`src/rtl/inst_dispatch_if.sv`:
```
// Instruction / memory-burst / compute handshake bundle between the instruction
// source side (master) and the dispatcher (slave).
interface inst_dispatch_if #(
  parameter int INST_WIDTH = 27,
  parameter int ADDR_WIDTH = 12
);
  logic [INST_WIDTH-1:0] inst;
  logic                  inst_valid;
  logic                  inst_ready;
  logic                  mem_req;
  logic [ADDR_WIDTH-1:0] mem_addr;
  logic [1:0]            mem_port;
  logic                  mem_we;
  logic                  mem_last;
  logic                  mem_gnt;
  logic                  op_start;
  logic [2:0]            op_code;
  logic [3:0]            op_a;
  logic [3:0]            op_b;
  logic [3:0]            op_c;
  logic [1:0]            op_mode;
  logic                  op_done;
  logic                  busy;
  logic                  err_illegal;

  modport master (
    output inst, inst_valid, mem_gnt, op_done,
    input  inst_ready, mem_req, mem_addr, mem_port, mem_we, mem_last,
           op_start, op_code, op_a, op_b, op_c, op_mode, busy, err_illegal
  );

  modport slave (
    input  inst, inst_valid, mem_gnt, op_done,
    output inst_ready, mem_req, mem_addr, mem_port, mem_we, mem_last,
           op_start, op_code, op_a, op_b, op_c, op_mode, busy, err_illegal
  );
endinterface

```
`src/rtl/inst_dispatch.sv`:
```
// Instruction dispatcher: accepts one instruction at a time and turns it into either
// an address burst toward the RAM ports or a start/done handshake with the compute core.
module inst_dispatch #(
  parameter int INST_WIDTH = 27,
  parameter int ADDR_WIDTH = 12,
  parameter int LEN_WIDTH  = 6
) (
  input logic          clk,
  input logic          rst,
  inst_dispatch_if.slave bus
);

  typedef enum logic [1:0] {
    S_IDLE    = 2'd0,
    S_MEM     = 2'd1,
    S_OP_WAIT = 2'd2
  } state_t;

  localparam logic [LEN_WIDTH-1:0]  LEN_ONE  = {{(LEN_WIDTH-1){1'b0}}, 1'b1};
  localparam logic [LEN_WIDTH-1:0]  LEN_ZERO = {LEN_WIDTH{1'b0}};
  localparam logic [ADDR_WIDTH-1:0] ADDR_ONE = {{(ADDR_WIDTH-1){1'b0}}, 1'b1};

  state_t                r_state;
  state_t                w_next;
  logic [2:0]            w_opc;
  logic                  w_is_mem;
  logic                  w_is_cmp;
  logic                  w_len_zero;
  logic                  w_accept;
  logic                  w_unused_bits;

  logic [ADDR_WIDTH-1:0] r_addr;
  logic [LEN_WIDTH-1:0]  r_rem;
  logic [1:0]            r_port;
  logic                  r_we;
  logic [2:0]            r_op_code;
  logic [3:0]            r_op_a;
  logic [3:0]            r_op_b;
  logic [3:0]            r_op_c;
  logic [1:0]            r_op_mode;
  logic                  r_op_start;
  logic                  r_err;

  assign w_opc         = bus.inst[INST_WIDTH-1 -: 3];
  assign w_is_mem      = (w_opc[2:1] == 2'b00);
  assign w_is_cmp      = (w_opc == 3'b100) | (w_opc == 3'b101) | (w_opc == 3'b110);
  assign w_len_zero    = (bus.inst[6 +: LEN_WIDTH] == LEN_ZERO);
  assign w_accept      = bus.inst_valid & bus.inst_ready;
  assign w_unused_bits = ^bus.inst[3:0];

  // State register
  always_ff @(posedge clk) begin
    if (rst) begin
      r_state <= S_IDLE;
    end else begin
      r_state <= w_next;
    end
  end

  // Next-state decode; a zero-length burst or an illegal opcode never leaves IDLE
  always_comb begin
    w_next = r_state;
    case (r_state)
      S_IDLE: begin
        if (w_accept && w_is_mem && !w_len_zero) begin
          w_next = S_MEM;
        end else if (w_accept && w_is_cmp) begin
          w_next = S_OP_WAIT;
        end else begin
          w_next = S_IDLE;
        end
      end
      S_MEM: begin
        if (bus.mem_gnt && (r_rem == LEN_ONE)) begin
          w_next = S_IDLE;
        end else begin
          w_next = S_MEM;
        end
      end
      S_OP_WAIT: begin
        if (bus.op_done) begin
          w_next = S_IDLE;
        end else begin
          w_next = S_OP_WAIT;
        end
      end
      default: w_next = S_IDLE;
    endcase
  end

  // Field latch on accept, beat advance on grant, one-cycle start/error pulses
  always_ff @(posedge clk) begin
    if (rst) begin
      r_addr     <= {ADDR_WIDTH{1'b0}};
      r_rem      <= LEN_ZERO;
      r_port     <= 2'b00;
      r_we       <= 1'b0;
      r_op_code  <= 3'b000;
      r_op_a     <= 4'h0;
      r_op_b     <= 4'h0;
      r_op_c     <= 4'h0;
      r_op_mode  <= 2'b00;
      r_op_start <= 1'b0;
      r_err      <= 1'b0;
    end else begin
      r_op_start <= w_accept & w_is_cmp;
      r_err      <= w_accept & ~w_is_mem & ~w_is_cmp;
      if (w_accept) begin
        r_addr    <= bus.inst[12 +: ADDR_WIDTH];
        r_rem     <= bus.inst[6 +: LEN_WIDTH];
        r_port    <= bus.inst[5:4];
        r_we      <= w_opc[0];
        r_op_code <= w_opc;
        r_op_a    <= bus.inst[23:20];
        r_op_b    <= bus.inst[19:16];
        r_op_c    <= bus.inst[15:12];
        r_op_mode <= bus.inst[11:10];
      end else if ((r_state == S_MEM) && bus.mem_gnt) begin
        r_addr <= r_addr + ADDR_ONE;
        r_rem  <= r_rem - LEN_ONE;
      end else begin
        r_addr <= r_addr;
        r_rem  <= r_rem;
      end
    end
  end

  // State-derived outputs
  always_comb begin
    bus.inst_ready = (r_state == S_IDLE) & ~rst;
    bus.mem_req    = (r_state == S_MEM);
    bus.mem_last   = (r_state == S_MEM) & (r_rem == LEN_ONE);
    bus.busy       = (r_state != S_IDLE);
  end

  assign bus.mem_addr    = r_addr;
  assign bus.mem_port    = r_port;
  assign bus.mem_we      = r_we;
  assign bus.op_start    = r_op_start;
  assign bus.op_code     = r_op_code;
  assign bus.op_a        = r_op_a;
  assign bus.op_b        = r_op_b;
  assign bus.op_c        = r_op_c;
  assign bus.op_mode     = r_op_mode;
  assign bus.err_illegal = r_err;

endmodule

```
`src/flat_wrapper.sv`:
```
// flat-port wrapper written by rule: the top's interface ports become plain ports
module inst_dispatch_flat 
#(
  parameter int INST_WIDTH = 27,
  parameter int ADDR_WIDTH = 12,
  parameter int LEN_WIDTH  = 6
)
  (clk, rst, bus_inst, bus_inst_valid, bus_mem_gnt, bus_op_done, bus_inst_ready, bus_mem_req, bus_mem_addr, bus_mem_port, bus_mem_we, bus_mem_last, bus_op_start, bus_op_code, bus_op_a, bus_op_b, bus_op_c, bus_op_mode, bus_busy, bus_err_illegal);
  inst_dispatch_if #(.INST_WIDTH(INST_WIDTH), .ADDR_WIDTH(ADDR_WIDTH)) bus_i ();
  input logic clk;
  input logic rst;
  input wire logic [$bits(bus_i.inst)-1:0] bus_inst;
  input wire logic [$bits(bus_i.inst_valid)-1:0] bus_inst_valid;
  input wire logic [$bits(bus_i.mem_gnt)-1:0] bus_mem_gnt;
  input wire logic [$bits(bus_i.op_done)-1:0] bus_op_done;
  output wire logic [$bits(bus_i.inst_ready)-1:0] bus_inst_ready;
  output wire logic [$bits(bus_i.mem_req)-1:0] bus_mem_req;
  output wire logic [$bits(bus_i.mem_addr)-1:0] bus_mem_addr;
  output wire logic [$bits(bus_i.mem_port)-1:0] bus_mem_port;
  output wire logic [$bits(bus_i.mem_we)-1:0] bus_mem_we;
  output wire logic [$bits(bus_i.mem_last)-1:0] bus_mem_last;
  output wire logic [$bits(bus_i.op_start)-1:0] bus_op_start;
  output wire logic [$bits(bus_i.op_code)-1:0] bus_op_code;
  output wire logic [$bits(bus_i.op_a)-1:0] bus_op_a;
  output wire logic [$bits(bus_i.op_b)-1:0] bus_op_b;
  output wire logic [$bits(bus_i.op_c)-1:0] bus_op_c;
  output wire logic [$bits(bus_i.op_mode)-1:0] bus_op_mode;
  output wire logic [$bits(bus_i.busy)-1:0] bus_busy;
  output wire logic [$bits(bus_i.err_illegal)-1:0] bus_err_illegal;
  assign bus_i.inst = bus_inst;
  assign bus_i.inst_valid = bus_inst_valid;
  assign bus_i.mem_gnt = bus_mem_gnt;
  assign bus_i.op_done = bus_op_done;
  assign bus_inst_ready = bus_i.inst_ready;
  assign bus_mem_req = bus_i.mem_req;
  assign bus_mem_addr = bus_i.mem_addr;
  assign bus_mem_port = bus_i.mem_port;
  assign bus_mem_we = bus_i.mem_we;
  assign bus_mem_last = bus_i.mem_last;
  assign bus_op_start = bus_i.op_start;
  assign bus_op_code = bus_i.op_code;
  assign bus_op_a = bus_i.op_a;
  assign bus_op_b = bus_i.op_b;
  assign bus_op_c = bus_i.op_c;
  assign bus_op_mode = bus_i.op_mode;
  assign bus_busy = bus_i.busy;
  assign bus_err_illegal = bus_i.err_illegal;
  inst_dispatch #(.INST_WIDTH(INST_WIDTH), .ADDR_WIDTH(ADDR_WIDTH), .LEN_WIDTH(LEN_WIDTH)) u_core (.clk(clk), .rst(rst), .bus(bus_i));
endmodule
```
`config.mk`:
```
export PLATFORM = asap7
export DESIGN_NAME = inst_dispatch_flat
export DESIGN_NICKNAME = d
export VERILOG_FILES = /design/src/rtl/inst_dispatch_if.sv /design/src/rtl/inst_dispatch.sv /design/src/flat_wrapper.sv
export SDC_FILE = /design/constraint.sdc
export NUM_CORES = 1
export LEC_CHECK = 0
export ABC_AREA = 0
export BUFFER_PORTS_ARGS = -buffer_cell BUFx2_ASAP7_75t_R
export CAP_MARGIN = 0
export CORE_ASPECT_RATIO = 1.75
export CORE_UTILIZATION = 45
export CORNER = BC
export CTS_BUF_LIST = BUFx8_ASAP7_75t_R BUFx16f_ASAP7_75t_R
export DETAILED_ROUTE_END_ITERATION = 8
export GPL_ROUTABILITY_DRIVEN = 1
export PLACE_DENSITY_LB_ADDON = 0.2
export SYNTH_ARGS = -nofsm -noshare
export SYNTH_HDL_FRONTEND = slang
export SYNTH_SLANG_ARGS = --single-unit
```
`constraint.sdc`:
```
# times in ps, capacitances in fF
create_clock -name clk -period 201 [get_ports clk]
set_input_delay 10.05 -clock clk [delete_from_list [all_inputs] [get_ports clk]]
set_output_delay 10.05 -clock clk [all_outputs]
set_load 2 [all_outputs]
```
Word-level counts from Yosys, hierarchy flattened
Cells that the tools add are included.
{"block": "totals", "register_bits": 42, "in_bits": 32, "out_inout_bits": 38, "elab_cells": 51}
{"block": "op_classes", "add_sub_neg": 2, "eq_ne": 6, "muxes": 9, "bitwise_logic": 11, "n_reduce_logical": 11}
{"cell": "2-to-1 mux 12 bit", "count": 2}
{"cell": "adder 12 x 1 -> 12 bit (second input constant)", "count": 1}
{"cell": "2-to-1 mux 6 bit", "count": 2}
{"cell": "== test 3 bit (second input constant)", "count": 3}
{"cell": "bitwise AND 1 bit", "count": 6}
{"cell": "== test 6 x 1 -> 1 bit (second input constant)", "count": 1}
{"cell": "logical NOT 6 bit", "count": 1}
{"cell": "2-to-1 mux 2 bit", "count": 3}
{"cell": "case mux 2 bit (3 select lines)", "count": 1}
{"cell": "subtractor 6 x 1 -> 6 bit (second input constant)", "count": 1}
{"cell": "logical AND 1 bit", "count": 5}
{"cell": "logical NOT 2 bit", "count": 2}
{"cell": "nonzero test 2 bit", "count": 2}
{"cell": "inverter 1 bit", "count": 3}
{"cell": "== test 2 x 1 -> 1 bit (second input constant)", "count": 1}
{"cell": "== test 2 bit (second input constant)", "count": 1}
{"cell": "OR 1 bit", "count": 2}
{"cell": "logical NOT 1 bit", "count": 1}
{"cell": "2-to-1 mux 1 bit", "count": 1}

Depth between registers and ports, before layout
Gate-level depths: netlist (run 1).
{"block": "logic_depth", "depth_word": 7, "ltp_mapped": 8, "ltp_nobuf": 5}

Least setup slack after synthesis (run 1)
No wires, ideal clock.
{"block": "synth_path", "path_kind": "reg-to-reg", "start": "register u_core.r_addr[0] (netlist: u_core.bus.mem_addr[0])", "end": "register u_core.r_addr[10] (netlist: u_core.bus.mem_addr[10])", "setup_ps": 10.1, "t_arrival_ps": 181.3, "required_ps": 190.9, "slack_ps": 9.6, "path_stages_with_launch": 6, "path_buffers": 0, "synth_period_minus_slack_ps": 191.4, "path_cell_list": "DFFHQNx1 OR4x2 OR3x2 OR3x1 OA211x2 OA211x2"}
{"block": "synth_via", "elab_chain_cells": 3}
{"element": "from (decl)", "line": "inst_dispatch.sv:32", "text": "logic [ADDR_WIDTH-1:0] r_addr;"}
{"element": "from (signal assigned)", "line": "inst_dispatch.sv:94", "text": "r_addr <= {ADDR_WIDTH{1'b0}};"}
{"element": "from (signal assigned)", "line": "inst_dispatch.sv:109", "text": "r_addr <= bus.inst[12 +: ADDR_WIDTH];"}
{"element": "from (signal assigned)", "line": "inst_dispatch.sv:119", "text": "r_addr <= r_addr + ADDR_ONE;"}
{"element": "adder 12 x 1 -> 12 bit", "line": "inst_dispatch.sv:119"}
{"element": "2-to-1 mux 12 bit", "line": "inst_dispatch.sv:118", "text": "end else if ((r_state == S_MEM) && bus.mem_gnt) begin"}
{"element": "2-to-1 mux 12 bit", "line": "inst_dispatch.sv:108", "text": "if (w_accept) begin"}
No other way between the ends. The select of a mux whose other input is x is not followed.
A chain may end at the register's enable or synchronous reset.

Worst setup path after layout (run 1)
Ends and elaborated chain as after synthesis.

==> impl_metrics.tcl, run 1 <==
set metrics [dict create \
    row_count 39 \
    critical_path_buf_inv_count 0 \
    syn_area_per_cell_sq_um 0.122 \
    drt_drc_violations_left 0 \
    portBuffers 65 \
    dieHeight_um 12.9 \
    start_util 0.469 \
    hold_class "input port to register" \
    crit_type "register to register" \
    grt_use_m3 0.186 \
    total_power_mw 0.768 \
    ys_async_sr_fraction 0 \
    crit_family "simple AND/OR/NAND/NOR gates" \
    root_buffer "BUFx8" \
    grt_overflow_total 0 \
    grt_use_m2 0.142 \
    drt_wl_total_um 663 \
    vdd_drop_max_uv 5630 \
    ys_ff_latch 41 \
    final-hold-violation-count 0 \
    fin_util 0.615 \
    synthToLayoutAreaGrowth_pct 31.1 \
    die_area_sq_um 106 \
    timing.fmax_mhz 5280 \
    core-area_sq_um 64.8 \
    grt_first_pass_wirelength_um 1080 \
    final_layout_size_suffix_gt1_frac 0.499 \
    fin_setup_tns_ps 0 \
    worstSkewPairLatency_ps 37 \
    io_pins 70 \
    gr-usage-all-layers 0.0813 \
    cts.path.max_buffers 2 \
    setup_viol 0 \
    cp_common_cell "OA211x2" \
    crit_arrival_ps 225 \
    cp.required_ps 237 \
    cts_sinks 41 \
    maxSlewViolCount 0 \
    fill_cells 399 \
    power_density_nw_per_um2 19300 \
    synth_nets 282 \
    synth_ff_type "DFFHQNx1" \
    slowest_delay_ps 44 \
    crit_path_end_kind "register" \
    path_max_fanout 6 \
    cap_viol_max_count 0 \
    drtIter0Drc 30 \
    final_common_cell "BUFx2" \
    netlist_area_sq_um 30.4 \
    path_cells "OR4x2 > OR3x2 > OR3x1 > OA211x2 > OA211x2" \
    final_cell_mix "81 x BUFx2, 43 x INVx1, 41 x DFFHQNx1" \
    dp.cells 389 \
    grt_pass1_vias 2426 \
    nNetsFinal 366 \
    fin_cells 413 \
    synth.distinct_cells 30 \
    cts_tree "built" \
    cts_made_buffers 5 \
    hpwl_um 517 \
    grt_max_degree 32 \
    critPathLaunchType "register" \
    wl_per_cell_um 1.61 \
    gp_congestion 0.545 \
    rsz0062_at_grt "no" \
    slew_headroom 0.843 \
    status "complete, no violations" \
    clk_pin_slew_ps 14 \
    p_leak_nw 25.4 \
    n_antenna_cell 0 \
    num_vias 2412 \
    clock_skew_ps 2.34 \
    fin_crit_sh 0.942 \
    dr.pass1.iters 4 \
    htreeDepth 2 \
    postRouteAntennaNets 0 \
    min_period_ps 189 \
    viasPerCell 5.84 \
    syn_inst 250 \
    max_slew.worst_pin.slew_ps 50.2 \
    grt_use_m4 0.0284 \
    yosysWarnings 1 \
    top_usage_layer "M3" \
    synth-seq-area-share 0.393 \
    cp_slowest_cell "DFFHQNx1" \
    die_w_um 8.21 \
]
kinds of logic after synthesis:
group           synth area share
flops                      0.393
simple gates               0.230
buf+inv                    0.112
compound gates             0.238
xor+xnor                  0.0264
registers in the layout, indices dropped and copies added (netlist names):
signal and count:
u_core.r_state 2, u_core.bus.err_illegal 1, u_core.bus.op_c 4, u_core.r_rem 6
u_core.bus.mem_port 2, u_core.bus.op_a 4, u_core.bus.op_mode 2, u_core.bus.op_code 3
u_core.bus.op_start 1, u_core.bus.op_b 4, u_core.bus.mem_addr 12
metrics by stage:
step	hold WS (ps)	worst slack, ps	instance area [sq um]
finish	0.465	11.7	39.8
global placement	26.8	9.23	37.4
detailed placement	26.9	8.44	37.4
global route	0.0727	7.58	39.8
floorplan	12.6	9.62	30.4
CTS	0.399	14.0	39.8
routing by layer:
layer  wire [um]  vias up
M4            43       44
M5            40        0
M6             0        0
M1             -      994
M3           359      113
M2           220     1261
M7             0        -
synth_stat cells, types with 7 or more instances:
| master | number | area, sq um |
|---|---|---|
| OR3x1 | 11 | 0.962 |
| AND2x2 | 12 | 1.05 |
| INVx1 | 43 | 1.88 |
| OA21x2 | 22 | 2.25 |
| OA211x2 | 12 | 1.40 |
| NOR2x1 | 12 | 1.05 |
| AO21x1 | 11 | 0.962 |
| AND3x1 | 7 | 0.612 |
| NAND2x1 | 11 | 0.962 |
| BUFx2 | 13 | 0.948 |
| AOI21x1 | 7 | 0.816 |
| DFFHQNx1 | 41 | 12.0 |
where the power goes:
group	total [mW]	internal [mW]	switching, mW	leakage (nW)
Sequential	0.344	0.332	0.0122	6.68
Combinational	0.152	0.0799	0.0718	17.6
Clock	0.272	0.160	0.112	1.15
final timing paths:
check	cells after the start	slack [ps]	start	to
worst max register to register	5	12	u_core.bus.mem_addr[0]$_SDFFE_PP0P_	u_core.bus.mem_addr[10]$_SDFFE_PP0P_
worst min-delay path	4	0.5	bus_inst[9]	u_core.r_rem[3]$_SDFFE_PP0P_
worst max-delay path	5	12	u_core.bus.mem_addr[0]$_SDFFE_PP0P_	u_core.bus.mem_addr[10]$_SDFFE_PP0P_
worst min register to register	1	37	u_core.bus.op_a[0]$_SDFFE_PP0P_	u_core.bus.op_a[0]$_SDFFE_PP0P_
what timing repair did:
action	4_1_cts	5_1_grt
resized for setup	0	0
setup buffers	0	0
hold buffers	16	0
endpoints found under the hold margin	16	0
worst min-delay path: stages:
cell	delay [ps]
BUFx2	10
BUFx2	14
AOI21x1	8
AOI21x1	7
cell type report:
type                            count  area [sq um]  share of cell area
Multi-Input combinational cell    146          15.0               0.377
Sequential cell                    41          12.0               0.300
Timing Repair Buffer               96          7.33               0.184
Tap cell                           78          2.27              0.0571
Inverter                           44          1.94              0.0487
Clock buffer                        6          1.20              0.0300
Clock inverter                      2         0.117             0.00293
(Power assumes the default switching activity.)
==> run 2: changes to the inputs <==
--- a/config.mk
+++ b/config.mk
@@ -8,7 +8,7 @@
 export ABC_AREA = 0
 export BUFFER_PORTS_ARGS = -buffer_cell BUFx2_ASAP7_75t_R
 export CAP_MARGIN = 0
-export CORE_ASPECT_RATIO = 1.75
+export CORE_ASPECT_RATIO = 1.1
 export CORE_UTILIZATION = 45
 export CORNER = BC
 export CTS_BUF_LIST = BUFx8_ASAP7_75t_R BUFx16f_ASAP7_75t_R
==> run 2 against run 1 <==
Against the previous run: clock skew fell by 0.53 ps; final area is 2.0% lower; worst setup slack improved by 2.6 ps; wire length shrank 4.7%; hold slack improved by 0.074 ps; critical endpoint unchanged; highest routed layer unchanged.
==> impl_metrics.tcl, run 2 (synthesis gave the netlist of run 1 again) <==
set metrics [dict create \
    portBuffers 65 \
    start_util 0.467 \
    die_w_um 9.84 \
    nNetsFinal 364 \
    drt_drc_violations_left 0 \
    row_count 31 \
    fin_cells 395 \
    vdd_drop_max_uv 3880 \
    drt_wl_total_um 632 \
    place_area_sq_um 36.8 \
    num_vias 2424 \
    postRouteAntennaNets 0 \
    fin_util 0.600 \
    gr-usage-all-layers 0.0772 \
    postCtsSetupRepairBufs 0 \
    grt_overflow_total 0 \
    cts_sinks 41 \
    slew_headroom 0.834 \
    max_slew.worst_pin.slew_ps 53.1 \
    core-area_sq_um 65.1 \
    fill_cells 398 \
    dieHeight_um 10.6 \
    largest_reg_flops 12 \
    stdcell_area_sq_um 39.0 \
    root_buffer "BUFx8" \
    gp_congestion 0.534 \
    status "complete, no violations" \
    final_cell_mix "79 x BUFx2, 44 x INVx1, 41 x DFFHQNx1" \
    crit_path_end_kind "register" \
    htreeDepth 2 \
    final_layout_size_suffix_gt1_frac 0.492 \
    dr.pass1.iters 2 \
    viasPerCell 6.14 \
    crit_type "register to register" \
    hpwl_um 490 \
    final_common_cell "BUFx2" \
    clk_pin_slew_ps 13 \
    grt_max_degree 25 \
    setup_viol 0 \
    timing.hold.ws_ps 0.539 \
    dp.cells 373 \
    cp.required_ps 236 \
    final-hold-violation-count 0 \
    cts_made_buffers 5 \
    maxSlewViolCount 0 \
    cts.path.max_buffers 2 \
    cap_viol_max_count 0 \
    critPathLaunchType "register" \
    crit_arrival_ps 222 \
    timing.fmax_mhz 5360 \
    total_power_mw 0.740 \
    cts_tree "built" \
    pre_cts_slack_ps 9.28 \
    grt_pass1_vias 2411 \
    p_leak_nw 25.1 \
    clock_skew_ps 1.81 \
    fin_ws_ps 14.3 \
    n_antenna_cell 0 \
    drtIter0Drc 39 \
    io_pins 70 \
    path_max_fanout 6 \
    grt_first_pass_wirelength_um 1040 \
    synthToLayoutAreaGrowth_pct 28.4 \
    hold_class "input port to register" \
    power_density_nw_per_um2 19000 \
    min_period_ps 187 \
    rsz0062_at_grt "no" \
    die_area_sq_um 104 \
    wl_per_cell_um 1.60 \
    worstSkewPairLatency_ps 37 \
    fin_crit_sh 0.929 \
    fin_setup_tns_ps 0 \
]
run 2: layer usage:
layer	vias up	wire length (um)	track usage
M7	-	0	0
M6	0	0	0
M5	0	36	0.0327
M4	44	40	0.0247
M3	120	316	0.164
M2	1270	239	0.154
M1	990	-	-
run 2: layout make-up:
| cell class | instances | area (sq um) | share of cell area |
|---|---|---|---|
| repair buffers | 94 | 7.13 | 0.183 |
| clock buffers | 6 | 1.05 | 0.0269 |
| well taps | 62 | 1.81 | 0.0463 |
| flip-flops and latches | 41 | 12.0 | 0.306 |
| inverters | 44 | 1.94 | 0.0497 |
| clock inverters | 2 | 0.117 | 0.00299 |
| multi-input cells | 146 | 15.0 | 0.385 |
run 2: worst max-delay path: stages (launching register included):
cell	delay (ps)
DFFHQNx1	41
OR4x2	42
OR3x2	29
OR3x1	27
OA211x2	25
OA211x2	22
run 2: where the power goes:
part / internal (mW) / switching, mW
Clock: 0.139 / 0.108
Sequential: 0.332 / 0.0116
Combinational: 0.0787 / 0.0716
Total: 0.549 / 0.191
run 2: path summary, 6_finish.rpt:
path	to	cells after the start	startpoint	slack (ps)
setup reg to reg	u_core.bus.mem_addr[10]$_SDFFE_PP0P_	5	u_core.bus.mem_addr[1]$_SDFFE_PP0P_	14
hold / removal	u_core.bus.op_a[0]$_SDFFE_PP0P_	4	bus_inst[20]	0.5
hold reg to reg	u_core.bus.op_a[0]$_SDFFE_PP0P_	1	u_core.bus.op_a[0]$_SDFFE_PP0P_	36
setup / recovery	u_core.bus.mem_addr[10]$_SDFFE_PP0P_	5	u_core.bus.mem_addr[1]$_SDFFE_PP0P_	14
run 2: repair_timing:
item | in CTS | in global routing
resized for setup | 0 | 0
hold buffers | 14 | 0
endpoints found under the hold margin | 13 | 0
==> run 3: changes to the inputs <==
--- a/config.mk
+++ b/config.mk
@@ -8,10 +8,13 @@
 export ABC_AREA = 0
 export BUFFER_PORTS_ARGS = -buffer_cell BUFx2_ASAP7_75t_R
 export CAP_MARGIN = 0
+export CELL_PAD_IN_SITES_DETAIL_PLACEMENT = 0
+export CELL_PAD_IN_SITES_GLOBAL_PLACEMENT = 1
 export CORE_ASPECT_RATIO = 1.1
-export CORE_UTILIZATION = 45
+export CORE_UTILIZATION = 43
 export CORNER = BC
 export CTS_BUF_LIST = BUFx8_ASAP7_75t_R BUFx16f_ASAP7_75t_R
+export CTS_CLUSTER_SIZE = 20
 export DETAILED_ROUTE_END_ITERATION = 8
 export GPL_ROUTABILITY_DRIVEN = 1
 export PLACE_DENSITY_LB_ADDON = 0.2
==> constraint.sdc (replaced) <==
# times in ps, capacitances in fF
create_clock -name clk -period 240 [get_ports clk]
set_input_delay 12 -clock clk [delete_from_list [all_inputs] [get_ports clk]]
set_output_delay 12 -clock clk [all_outputs]
set_load 2 [all_outputs]
==> run 3 against run 2 <==
Against the previous run: via count down 5.2%; fmax down 4.8%; highest routed layer unchanged; critical path depth unchanged; largest cell class unchanged; largest power group unchanged; power down 21%; global-route usage down 0.40 points; core utilization down 5.0 points.
==> impl_metrics.tcl, run 3 (synthesis gave the netlist of run 1 again) <==
set metrics [dict create \
    status "complete, no violations" \
    final_cell_mix "75 x BUFx2, 43 x INVx1, 41 x DFFHQNx1" \
    nNetsFinal 351 \
    row_count 32 \
    num_vias 2299 \
    cp_slowest_cell "DFFHQNx1" \
    hold_depth 3 \
    synthToLayoutAreaGrowth_pct 24.1 \
    critical_path_buf_inv_count 1 \
    crit_family "simple AND/OR/NAND/NOR gates" \
    io_pins 70 \
    min_period_ps 196 \
    die_area_sq_um 108 \
    multi_input_area_sq_um 15.0 \
    p_leak_nw 23.6 \
    timing.rr.end "u_core.bus.mem_addr[5]$_SDFFE_PP0P_" \
    hold_path_end "u_core.r_rem[2]$_SDFFE_PP0P_" \
    drt-m2-wl_um 250 \
    path_cells "INVx1 > OR3x1 > NAND2x1 > AO221x1 > OA211x2" \
    hold_path.startpoint "bus_inst[8]" \
    largest_reg_flops 12 \
    crit_start "u_core.r_state[1]$_SDFF_PP0_" \
    r2r_cells 5 \
    core-area_sq_um 68.6 \
    worstSkewPairLatency_ps 36 \
    cts.path.max_buffers 2 \
    die_w_um 10.0 \
    clk_pin_slew_ps 12 \
    grt_max_degree 24 \
    dp.cells 366 \
    viasPerCell 6.02 \
    final-hold-violation-count 0 \
    hpwl_um 472 \
    clock_skew_ps 1.76 \
    cts_made_buffers 5 \
    cp.required_ps 269 \
    critPathLaunchType "register" \
    grt_pass1_vias 2253 \
    dr.pass1.iters 3 \
    dieHeight_um 10.8 \
    slew_headroom 0.815 \
    n_antenna_cell 0 \
    postCtsSetupRepairBufs 0 \
    m3_wirelength_um 292 \
    hold_class "input port to register" \
    setup_viol 0 \
    start_util 0.443 \
    fin_crit_sh 0.817 \
    rsz0062_at_grt "no" \
    power_density_nw_per_um2 15600 \
    cts_sinks 41 \
    cts_tree "built" \
    seqCellArea_sq_um 12.0 \
    final_layout_size_suffix_gt1_frac 0.472 \
    wl_per_cell_um 1.63 \
    slowest_delay_ps 61 \
    crit_path_end_kind "register" \
    grt_first_pass_wirelength_um 1000 \
    wl_m4_um 42 \
    drt_wl_total_um 623 \
    cap_viol_max_count 0 \
    gp_congestion 0.552 \
    crit_type "register to register" \
    postRouteAntennaNets 0 \
    drt_drc_violations_left 0 \
    fill_cells 414 \
    timing.fmax_mhz 5100 \
    drtIter0Drc 27 \
    portBuffers 65 \
    gr-usage-all-layers 0.0733 \
    max_slew.worst_pin.slew_ps 59.3 \
    vdd_drop_max_uv 3660 \
    grt_overflow_total 0 \
    rr_startpoint "u_core.r_state[1]$_SDFF_PP0_" \
    final_common_cell "BUFx2" \
    total_power_mw 0.588 \
    crit_arrival_ps 225 \
    fin_setup_tns_ps 0 \
    path_max_fanout 9 \
    root_buffer "BUFx8" \
    maxSlewViolCount 0 \
    fin_cells 382 \
    r2r_slack_ps 44 \
    htreeDepth 2 \
]
-- run 3: cell count changes in the layout (fill, tap and decap cells not counted), sizes merged --
cell,previous run,this run
BUF,100,86
INV,46,45
-- run 3: per-stage QoR --
step	hold slack, ps	worst slack (ps)	area [sq um]	util
2_1_floorplan	14.5	48.6	30.4	-
3_3_place_gp	28.5	41.4	36.1	0.526
3_5_place_dp	28.7	40.4	36.1	0.526
4_1_cts	1.23	45.5	37.7	0.550
5_1_grt	1.56	38.1	37.7	0.550
6_report	1.58	44.0	37.7	0.550
-- run 3: worst max path at each step --
stage / to / slack (ps) / depth (start not counted)
after detailed placement: u_core.bus.mem_addr[10]$_SDFFE_PP0P_ / 40 / 5
after global routing: u_core.bus.mem_addr[5]$_SDFFE_PP0P_ / 38 / 5
after global placement: u_core.bus.mem_addr[10]$_SDFFE_PP0P_ / 41 / 5
final: u_core.bus.mem_addr[5]$_SDFFE_PP0P_ / 44 / 5
after floorplan: u_core.bus.mem_addr[10]$_SDFFE_PP0P_ / 49 / 5
after CTS: u_core.bus.mem_addr[5]$_SDFFE_PP0P_ / 45 / 5
-- run 3: power breakdown --
| group | internal [mW] | switching [mW] |
|---|---|---|
| registers | 0.278 | 0.0109 |
| logic | 0.0619 | 0.0575 |
| clock network | 0.0959 | 0.0843 |
-- run 3: what timing repair did --
| item | in CTS | in global routing |
|---|---|---|
| hold endpoints to repair | 12 | 0 |
| hold buffers | 10 | 0 |
| resized for setup | 0 | 0 |
| endpoints found under the setup margin | 0 | 0 |
-- run 3: layer usage --
| metal | GRT usage | part of all wire | vias up |
|---|---|---|---|
| M1 | - | - | 962 |
| M3 | 0.142 | 0.47 | 107 |
| M2 | 0.155 | 0.40 | 1189 |
| M4 | 0.0277 | 0.067 | 41 |
| M7 | 0 | 0 | - |
| M5 | 0.0337 | 0.063 | 0 |
| M6 | 0 | 0 | 0 |
-- run 3: cell type report --
cell class	count	area share
Tap cell	64	0.0495
Clock buffer	5	0.0232
Inverter	44	0.0514
Timing Repair Buffer	81	0.159
Sequential cell	41	0.317
Multi-Input combinational cell	146	0.399
Clock inverter	1	0.00155
-- run 3: tightest hold or removal path: cells and delay by family --
family          cells  cell delay [ps]
compound gates      1               14
buf+inv             2               23
